### config.mk
export PLATFORM = ihp-sg13g2
export DESIGN_NAME = decoder_2to4_pipe
export DESIGN_NICKNAME = d
export VERILOG_FILES = /design/src/rtl/decoder_pkg.sv /design/src/rtl/code_fifo2.sv /design/src/rtl/decoder_2to4_pipe.sv
export SDC_FILE = /design/constraint.sdc
export NUM_CORES = 1
export LEC_CHECK = 0
export CELL_PAD_IN_SITES_DETAIL_PLACEMENT = 0
export CELL_PAD_IN_SITES_GLOBAL_PLACEMENT = 1
export CORE_UTILIZATION = 40
export CTS_CLUSTER_SIZE = 6
export DETAILED_ROUTE_END_ITERATION = 10
export DONT_BUFFER_PORTS = 1
export GPL_ROUTABILITY_DRIVEN = 0
export PLACE_DENSITY_LB_ADDON = 0.08
export SETUP_SLACK_MARGIN = 0.3
export SLEW_MARGIN = 20
export SYNTH_ARGS = -nofsm -noshare
export SYNTH_HDL_FRONTEND = slang
export SYNTH_SLANG_ARGS = --single-unit
### constraint.sdc
create_clock -name clk -period 2.47 [get_ports clk]
set_input_delay 0.247 -clock clk [delete_from_list [all_inputs] [get_ports clk]]
set_output_delay 0.247 -clock clk [all_outputs]
set_load 0.03 [all_outputs]
### src/rtl/decoder_pkg.sv
// rtl/decoder_pkg.sv - shared types and sizing for the pipelined 2-to-4 decoder
package decoder_pkg;

  typedef enum logic {
    IDLE  = 1'b0,
    DRIVE = 1'b1
  } state_t;

  localparam int FIFO_DEPTH = 2;
  localparam int HOLD_W     = 4;

  function automatic logic [3:0] onehot(input logic [1:0] code);
    onehot = 4'b0001 << code;
  endfunction

endpackage

### src/rtl/code_fifo2.sv
// rtl/code_fifo2.sv - two-entry in-order FIFO of 2-bit codes
module code_fifo2
  import decoder_pkg::*;
(
  input  logic       clk,
  input  logic       rst,
  input  logic       push,
  input  logic       pop,
  input  logic [1:0] wdata,
  output logic [1:0] rdata,
  output logic [1:0] count,
  output logic       full,
  output logic       empty
);

  localparam logic [1:0] DEPTH = 2'(FIFO_DEPTH);

  logic [1:0] mem [FIFO_DEPTH];
  logic       wr_ptr;
  logic       rd_ptr;
  logic       do_push;
  logic       do_pop;

  assign do_push = push && !full;
  assign do_pop  = pop && !empty;
  assign rdata   = mem[rd_ptr];
  assign full    = (count == DEPTH);
  assign empty   = (count == 2'd0);

  // Storage needs no reset: the count alone decides which entries are live.
  always_ff @(posedge clk) begin
    if (do_push) begin
      mem[wr_ptr] <= wdata;
    end
  end

  always_ff @(posedge clk or posedge rst) begin
    if (rst) begin
      wr_ptr <= 1'b0;
      rd_ptr <= 1'b0;
      count  <= 2'd0;
    end else begin
      if (do_push) wr_ptr <= ~wr_ptr;
      if (do_pop)  rd_ptr <= ~rd_ptr;
      unique case ({do_push, do_pop})
        2'b10:   count <= count + 2'd1;
        2'b01:   count <= count - 2'd1;
        default: count <= count;
      endcase
    end
  end

endmodule

### src/rtl/decoder_2to4_pipe.sv
// rtl/decoder_2to4_pipe.sv - buffered 2-to-4 decoder holding each one-hot code for HOLD cycles
module decoder_2to4_pipe
  import decoder_pkg::*;
#(
  parameter int HOLD = 2
) (
  input  logic       clk,
  input  logic       rst,
  input  logic [1:0] d,
  input  logic       d_valid,
  output logic       d_ready,
  input  logic       en,
  output logic [3:0] o,
  output logic       o_valid,
  output logic       busy
);

  localparam logic [HOLD_W-1:0] HOLD_LAST = HOLD_W'(HOLD - 1);

  state_t            state;
  state_t            state_nx;
  logic [HOLD_W-1:0] cnt;
  logic [HOLD_W-1:0] cnt_nx;
  logic [3:0]        code_q;
  logic [3:0]        code_nx;
  logic              pop;
  logic [1:0]        head;
  logic [1:0]        count;
  logic              full;
  logic              empty;

  code_fifo2 u_fifo (
    .clk   (clk),
    .rst   (rst),
    .push  (d_valid && d_ready),
    .pop   (pop),
    .wdata (d),
    .rdata (head),
    .count (count),
    .full  (full),
    .empty (empty)
  );

  // Ready depends only on the registered count, so a same-edge pop never widens it.
  assign d_ready = !full && !rst;
  assign busy    = (count != 2'd0) || (state != IDLE);
  assign o_valid = en && (state == DRIVE);
  assign o       = o_valid ? code_q : 4'b0000;

  always_ff @(posedge clk or posedge rst) begin
    if (rst) begin
      state  <= IDLE;
      cnt    <= '0;
      code_q <= 4'b0000;
    end else begin
      state  <= state_nx;
      cnt    <= cnt_nx;
      code_q <= code_nx;
    end
  end

  always_comb begin
    state_nx = state;
    cnt_nx   = cnt;
    code_nx  = code_q;
    pop      = 1'b0;
    if (en) begin
      unique case (state)
        IDLE: begin
          if (!empty) begin
            pop      = 1'b1;
            state_nx = DRIVE;
            code_nx  = onehot(head);
            cnt_nx   = HOLD_LAST;
          end
        end
        DRIVE: begin
          if (cnt != '0) begin
            cnt_nx = cnt - HOLD_W'(1);
          end else if (!empty) begin
            pop     = 1'b1;
            code_nx = onehot(head);
            cnt_nx  = HOLD_LAST;
          end else begin
            state_nx = IDLE;
            code_nx  = 4'b0000;
          end
        end
        default: state_nx = IDLE;
      endcase
    end
  end

endmodule
* Word-level counts from Yosys, hierarchy flattened *
Memory sizes are Yosys's and may differ from the RTL's.
Cells that the tools add are included.

word-level totals
  register bits = 13
  memory bits (writable) = 4
  output and inout port bits = 7
  logic and storage cells = 50
  memories kept = 1

memories
  memory      depth  width  rd ports  clocked after memory_dff  wr ports  line              RTL
  u_fifo.mem  2      2      1         0                         1         code_fifo2.sv:18  logic [1:0] mem [FIFO_DEPTH];

operators by class
  add/sub/neg operators = 3
  equality and inequality tests = 5
  shift-type cells = 1
  multiplexer cells = 17
  bitwise operators = 3
  reductions and logical operators = 14

operators by type and width
  kind                                                                 number
  4-bit two-way mux                                                    6
  4-bit case mux with 2 select lines                                   2
  1-bit two-way mux                                                    6
  1-bit logical AND                                                    5
  2-bit == test (second input constant)                                2
  2-bit != test (second input constant)                                2
  1-bit case mux with 2 select lines                                   2
  2-bit case mux with 2 select lines                                   1
  2-bit nonzero test                                                   2
  4-bit nonzero test                                                   1
  1-bit by 2-bit << shifter with 4-bit output (first input constant)   1
  4-bit by 1-bit subtractor with 4-bit output (second input constant)  1
  1-bit zero test                                                      3
  1-bit inverter                                                       3
  3-bit AND reduction                                                  1
  2-bit by 1-bit adder with 2-bit output (second input constant)       1
  2-bit by 1-bit == test with 1-bit output (second input constant)     1
  2-bit zero test                                                      1
  2-bit by 1-bit subtractor with 2-bit output (second input constant)  1
  1-bit logical OR                                                     1

* Logic depth before layout (Yosys ltp) *
Gate-level depths: netlist of run 1.

  depth in word-level cells = 8
  gate-level depth with buffers = 4
  mapped depth without buffers = 4

* Cells and area by module *
Synthesis of run 1 repeated with hierarchy kept, for this count alone.

second synthesis, totals
  cells, all modules = 95
  area, all modules = 1602.1 um^2

modules (own cells, without submodules)
  module             instances  cells an instance  area an instance (um^2)  sequential area each (um^2)
  decoder_2to4_pipe  1          59                 894.5                    440.9
  code_fifo2         1          36                 707.6                    391.9

* Least setup slack after synthesis of run 1 *
OpenSTA, ideal clock, no wires.

  path type = reg-to-reg
  start point = register u_fifo.count[0]
  end point = register code_q[0]
  setup time = 0.122 ns
  arrival = 0.905 ns
  required time = 2.348 ns
  path slack = 1.444 ns
  cell stages (with the launch flop) = 5
  path buffers = 0
  clock period less this slack = 1.026 ns
  path through = dfrbpq_1 > or2_2 > o21ai_1 > nand2b_2 > mux2_1

between the ends
  longest elaborated chain between the ends = 4
  elaborated cells on any way between the ends = 6

ends and longest elaborated chain
  element                             line                     RTL
  start: declaration                  code_fifo2.sv:11         output logic [1:0] count,
  start signal: assignment            code_fifo2.sv:46         2'b10: count <= count + 2'd1;
  start signal: assignment            code_fifo2.sv:47         2'b01: count <= count - 2'd1;
  start signal: assignment            code_fifo2.sv:48         default: count <= count;
  2-bit zero test *                   code_fifo2.sv:28         assign empty = (count == 2'd0);
  4-bit two-way mux                   decoder_2to4_pipe.sv:80  end else if (!empty) begin
  4-bit two-way mux                   decoder_2to4_pipe.sv:78  if (cnt != '0) begin
  4-bit case mux with 2 select lines  decoder_2to4_pipe.sv:68  unique case (state)
  end signal: assignment              decoder_2to4_pipe.sv:58  code_q <= code_nx;
  end: declaration                    decoder_2to4_pipe.sv:24  logic [3:0] code_q;

Mark *: on every way between the ends. The rest lies on a longest branch, timed or not. The select of a mux whose other input is x is not followed.
A chain may end at the register's enable or synchronous reset.

* Worst setup path after layout of run 1 *
  start point = register state
  end point = output o[1]

between the ends
  longest elaborated chain between the ends = 2

ends and longest elaborated chain
  element                   line                     RTL
  start: declaration        decoder_2to4_pipe.sv:20  state_t state;
  start signal: assignment  decoder_2to4_pipe.sv:56  state <= state_nx;
  1-bit logical AND         decoder_2to4_pipe.sv:47  assign o_valid = en && (state == DRIVE);
  via o_valid               decoder_2to4_pipe.sv:14  output logic o_valid,
  4-bit two-way mux         decoder_2to4_pipe.sv:48  assign o = o_valid ? code_q : 4'b0000;
  end: declaration          decoder_2to4_pipe.sv:13  output logic [3:0] o,

The timed path passes the listed nets, and every way through them passes these cells.

==> results of run 1 <==
## placed cells by master, fill, tap and decap left out, drive strengths merged
cell type | Yosys | layout
a21o | 1 | 1
a21oi | 2 | 2
a22oi | 2 | 2
and2 | 7 | 7
buf | 1 | 6
dfrbpq | 17 | 17
inv | 4 | 7
mux2 | 8 | 8
nand2 | 7 | 7
nand2b | 4 | 4
nand3 | 3 | 3
nand4 | 2 | 2
nor2 | 8 | 8
nor2b | 6 | 6
nor3 | 2 | 2
nor4 | 2 | 2
o21ai | 11 | 11
or2 | 1 | 1
tiehi | 1 | 4
xnor2 | 1 | 1
xor2 | 1 | 1
## where the power goes
group	total, mW	internal [mW]	switching [mW]
combinational	0.311	0.145	0.166
sequential	0.591	0.530	0.0612
clock	0.109	0.0439	0.0650
total	1.01	0.719	0.292
## cell type report
| class | instances | share of cell area (%) |
|---|---|---|
| sequential | 17 | 50.2 |
| clock inverter | 3 | 0.985 |
| timing repair buffer | 1 | 0.438 |
| clock buffer | 5 | 2.74 |
| inverter | 4 | 1.31 |
| multi-input combinational | 68 | 42.6 |
| tie | 4 | 1.75 |
## flip-flops by register name, indices dropped and copies added, names as in the netlist
signal and count:
cnt 4, code_q 4, u_fifo.mem 4, u_fifo.count 2
state 1, u_fifo.rd_ptr 1, u_fifo.wr_ptr 1
## per-stage QoR
stage / cell area [µm²] / hold WS, ns / std cells / setup slack [ns] / total power, mW
5_1_grt: 1660 / 0.125 / 102 / 1.16 / 1.09
4_1_cts: 1660 / 0.145 / 102 / 1.22 / 1.02
6_report: 1660 / 0.154 / 102 / 1.26 / 1.01
2_1_floorplan: 1600 / 0.269 / 94 / 1.44 / 0.851
3_5_place_dp: 1600 / 0.285 / 94 / 1.32 / 0.914
3_3_place_gp: 1600 / 0.282 / 94 / 1.36 / 0.914
## cells by family (layout without fill, tap and decap cells)
group | after synthesis | after routing
other | 1 | 4
and+or+nand+nor | 42 | 42
muxes | 8 | 8
DFF | 17 | 17
buffers and inverters | 5 | 13
AOI/OAI and AO/OA | 16 | 16
xor gates and xnor gates | 2 | 2
## worst max-delay path, cell delays in order (launching register included)
cell and delay (ns):
dfrbpq_1 0.26, and2_1 0.28, and2_1 0.23
## path summary, 6_finish.rpt
check	start	end	slack, ns
min in group asynchronous	rst	u_fifo.count[1]	0.33
hold / removal	en	cnt[1]	0.15
max in group asynchronous	rst	code_q[0]	1.84
setup / recovery	state	o[1]	1.26
hold reg to reg	code_q[1]	code_q[1]	0.29
setup reg to reg	u_fifo.count[0]	code_q[0]	1.31
## layer usage
metal | share of wire, % | global-route usage, % | up-vias
Metal5 | 0 | 0 | -
Metal3 | 46 | 6.41 | 6
Metal4 | 0.70 | 0 | 0
Metal1 | - | - | 340
Metal2 | 53 | 10.8 | 276
==> flow_summary.ini, run 1 <==
[outcome]
status = finished clean

[global_route]
grt_antenna_before_repair = 0
grtUsageTotal_pct = 4.17
grt-ovfl-total = 0
grt_pass1_wl_um = 4170
grt_pass1_vias = 683
grt_max_degree = 9

[routing]
dr.pass1.iters = 3
avgRoutedWirePerCell_um = 23.9
drc = 0
num_vias = 622
drtAntennaViolNets = 0
routed-wl-metal4_um = 17
vias_per_cell = 6.10
metal3WireLength_um = 1120
wl_um = 2440
metal2Wirelength_um = 1300
drt-initial-drc-count = 28

[worst_setup_path]
crit_required_ns = 2.22
crit_type = flip-flop to output pin
start_kind = flip-flop
crit_path_max_fanout = 7
cp.arrival_ns = 0.96
worstSetupEndpointType = output pin
rr_worst_depth = 4

[job]
cap_violations = 0

[sta]
max_freq_ghz = 0.825
rsz0062_at_grt = false
fin_crit_sh_pct = 49.1
finalSetupTns_ns = 0
drv_fanout = 0
hold_viol_final = 0
period_minus_slack_ns = 1.21
worst-slew-pin-transition_ns = 0.310
setup_viol = 0
max_slew_margin_pct = 87.6
drv_slew = 0
finClkSkew_ns = 0.00860

[power]
p_leak_nw = 133
ir_drop_v = 0.00312
power_density_mw_per_mm2 = 610

[finish]
multi_input_area_um2 = 706
fillers = 254
register_area_um2 = 833
finalNetCount = 107
areaGrowthSynthToFinish_pct = 5.30
utilization_pct = 43.9
layout-drive-gt1-share_pct = 7.84
antenna_cells = 0

[cts]
clkLatencyLatePin_ns = 0.19
numClockSinks = 17
cts_setup_buffers = 0
cts-root-buf = buf_2
ctsResizeCount = 0
cts_hold_buffers = 0
clkTransAtPathRegs_ns = 0.06
htreeDepth = 2
tritoncts.num_buffers = 5
cts_buffer_depth = 2
cts_tree = built

[logic_synthesis]
ys_ff_latch = 17
ys_types = 23
yosys-top-cells-count = dfrbpq_1 (17), o21ai_1 (11), mux2_1 (8), nor2_1 (8)
synth_area_per_cell_um2 = 17.3
post-synth-top-area-fraction_pct = 52.9
synthFlopType = dfrbpq_1
yosysMostFrequentCell = dfrbpq_1
synth_compound_area_share_pct = 9.67
synthTopCellsByArea = dfrbpq_1 (53%), mux2_1 (9.2%), o21ai_1 (6.3%), and2_1 (4.0%), nor2_1 (3.7%)
synth_xor_area_share_pct = 1.84
syn_area_mm2 = 0.00157
yosysTopAreaCell = dfrbpq_1
synthCells = 91
synth_comb_area_leader = simple AND/OR/NAND/NOR gates
muxShareOfSynthArea_pct = 9.22
synth_seq_area_share_pct = 52.9
yosysWarnings = 1
yosys.area_share.simple_pct = 24.1

[floorplanning]
die_y_um = 97.7
dieArea_mm2 = 0.00955
die_w_um = 97.7
row_count = 16
nWellTaps = 0
ios = 13
initial_core_util_pct = 41.7
core_area_mm2 = 0.00377

[placed_design]
hpwl_um = 1860
numPortBuffers = 0

[worst_hold_path]
hp-class = primary input to flip-flop
worstHoldPathCells = 2
(Power assumes the default switching activity.)
==> run 2, diff against run 1 <==
==> constraint.sdc (replaced) <==
create_clock -name clk -period 1 [get_ports clk]
set_input_delay 0.1 -clock clk [delete_from_list [all_inputs] [get_ports clk]]
set_output_delay 0.1 -clock clk [all_outputs]
set_load 0.03 [all_outputs]
==> run 2 against run 1 <==
  * Clock skew fell by 0.0028 ns
  * Largest cell class unchanged
  * Non-clock buffer count rose by 34
  * Final cell count is 33% higher
  * Worst hold slack got worse by 0.13 ns
  * Register-to-register slack worse by 1.2 ns
  * Largest power group unchanged
  * Power rose to 2.8 times the previous value
  * Sequential power grew 140%
==> flow_summary.ini, run 2 (synthesis gave the netlist of run 1 again) <==
[cts]
clkTransAtPathRegs_ns = 0.06
cts_hold_buffers = 0
cts_tree = built
cts-root-buf = buf_2
numClockSinks = 17
cts_buffer_depth = 2
clkLatencyLatePin_ns = 0.19
htreeDepth = 2
tritoncts.num_buffers = 5

[sta]
max_slew_margin_pct = 91.6
drv_fanout = 0
rsz0062_at_grt = true
finClkSkew_ns = 0.00584
drv_slew = 0
period_minus_slack_ns = 0.922
holdWs_ns = 0.0244
hold_viol_final = 0
setup_viol = 0
max_freq_ghz = 1.08
fin_ws_ns = 0.0776
worst-slew-pin-transition_ns = 0.211
fin_crit_sh_pct = 92.2

[floorplanning]
core_area_mm2 = 0.00377
die_w_um = 97.7
initial_core_util_pct = 41.7
ios = 13
die_y_um = 97.7
dieArea_mm2 = 0.00955
nWellTaps = 0
row_count = 16

[finish]
final_cell_mix = buf_1 (27), o21ai_1 (11), buf_2 (11)
final_common_cell = buf_1
fillers = 225
reg.largest.list = cnt x4, code_q x4, u_fifo.mem x4
utilization_pct = 53.9
areaGrowthSynthToFinish_pct = 29.1
antenna_cells = 0
layout-drive-gt1-share_pct = 31.6
finalNetCount = 141

[placed_design]
numPortBuffers = 0
hpwl_um = 1960
dp_slack_ns = 0.0441

[worst_setup_path]
cp.arrival_ns = 1.00
cp_slowest_cell = dfrbpq_2
crit_path_max_fanout = 3
worstSetupEndpointType = flip-flop
crit_type = flip-flop to flip-flop
path_common_cell = buf_1
crit_required_ns = 1.07
crit_chain = buf_1 > buf_1 > buf_1 > buf_1 > buf_1 > buf_1 > buf_1 > buf_1 > o21ai_1 > nand2_1
critPathMaxStageDelay_ns = 0.21
start_kind = flip-flop

[worst_hold_path]
hp-class = primary input to flip-flop

[routing]
drt-initial-drc-count = 32
routed-wl-metal4_um = 69
vias_per_cell = 5.48
drc = 0
metal2Wirelength_um = 1470
metal3WireLength_um = 1300
num_vias = 745
avgRoutedWirePerCell_um = 20.9
dr.pass1.iters = 4
drtAntennaViolNets = 0
wl_um = 2850

[outcome]
status = finished clean

[job]
cap_violations = 0

[power]
power_density_mw_per_mm2 = 1420
ir_drop_v = 0.00797
p_leak_nw = 118

[global_route]
grt_pass1_vias = 766
grt_max_degree = 9
grtUsageTotal_pct = 4.49
grt_antenna_before_repair = 0
grt-ovfl-total = 0
grt_pass1_wl_um = 4480
[run 2: changes by cell type in the layout (fill, tap and decap cells not counted), moves of 6 or more]
cell      previous run  this run
dfrbpq_1            17         9
and2_2               0         6
and2_1               7         1
buf_2                5        11
dfrbpq_2             0         8
buf_1                1        27
[run 2: report_power, final]
group | internal (mW) | switching, mW | total [mW]
logic | 0.599 | 0.574 | 1.17
registers | 1.33 | 0.114 | 1.44
clock network | 0.108 | 0.158 | 0.267
total | 2.04 | 0.846 | 2.88
[run 2: final timing paths]
check / startpoint / endpoint / slack, ns / depth (start not counted)
min in group asynchronous: rst / cnt[1] / 0.18 / 1
min reg2reg: u_fifo.rd_ptr / u_fifo.rd_ptr / 0.30 / 1
max: cnt[2] / cnt[2] / 0.08 / 10
max in group asynchronous: rst / code_q[3] / 0.61 / 2
min: en / cnt[1] / 0.02 / 2
max reg2reg: cnt[2] / cnt[2] / 0.08 / 10
[run 2: metrics by stage]
stage                     cells  power (mW)  instance area [µm²]  TNS [ns]
after floorplan              94        2.14                 1630   -0.0207
after global placement      101        2.33                 1680         0
after detailed placement    101        2.34                 1680         0
after CTS                   124        2.80                 1920         0
after global routing        136        3.06                 2030   -0.0123
final                       136        2.88                 2030         0
[run 2: critical path, delay by kind of cell, from the launching register on]
kind | cells | cell delay [ns]
buffers and inverters | 8 | 0.52
AOI/OAI and AO/OA | 1 | 0.04
DFF | 1 | 0.21
and+or+nand+nor | 1 | 0.03
[run 2: area by class of cell]
cell class / instances / area, µm² / area share [%]
clock buffers: 5 / 45.4 / 2.23
clock inverters: 3 / 16.3 / 0.803
inverters: 4 / 23.6 / 1.16
multi-input cells: 68 / 775 / 38.1
flip-flops and latches: 17 / 847 / 41.7
tie cells: 4 / 29.0 / 1.43
repair buffers: 35 / 298 / 14.6
[run 2: what timing repair did]
item,in CTS,in global routing
endpoints found under the setup margin,23,24
setup buffers,15,12
gates resized for setup,17,9
pin swaps,17,15
[run 2: metal layers]
layer / share of wire [%] / up-vias / GRT usage [%]
Metal5: 0 / - / 0
Metal4: 2.4 / 0 / 0
Metal3: 46 / 10 / 7.31
Metal2: 52 / 325 / 11.1
Metal1: - / 410 / -
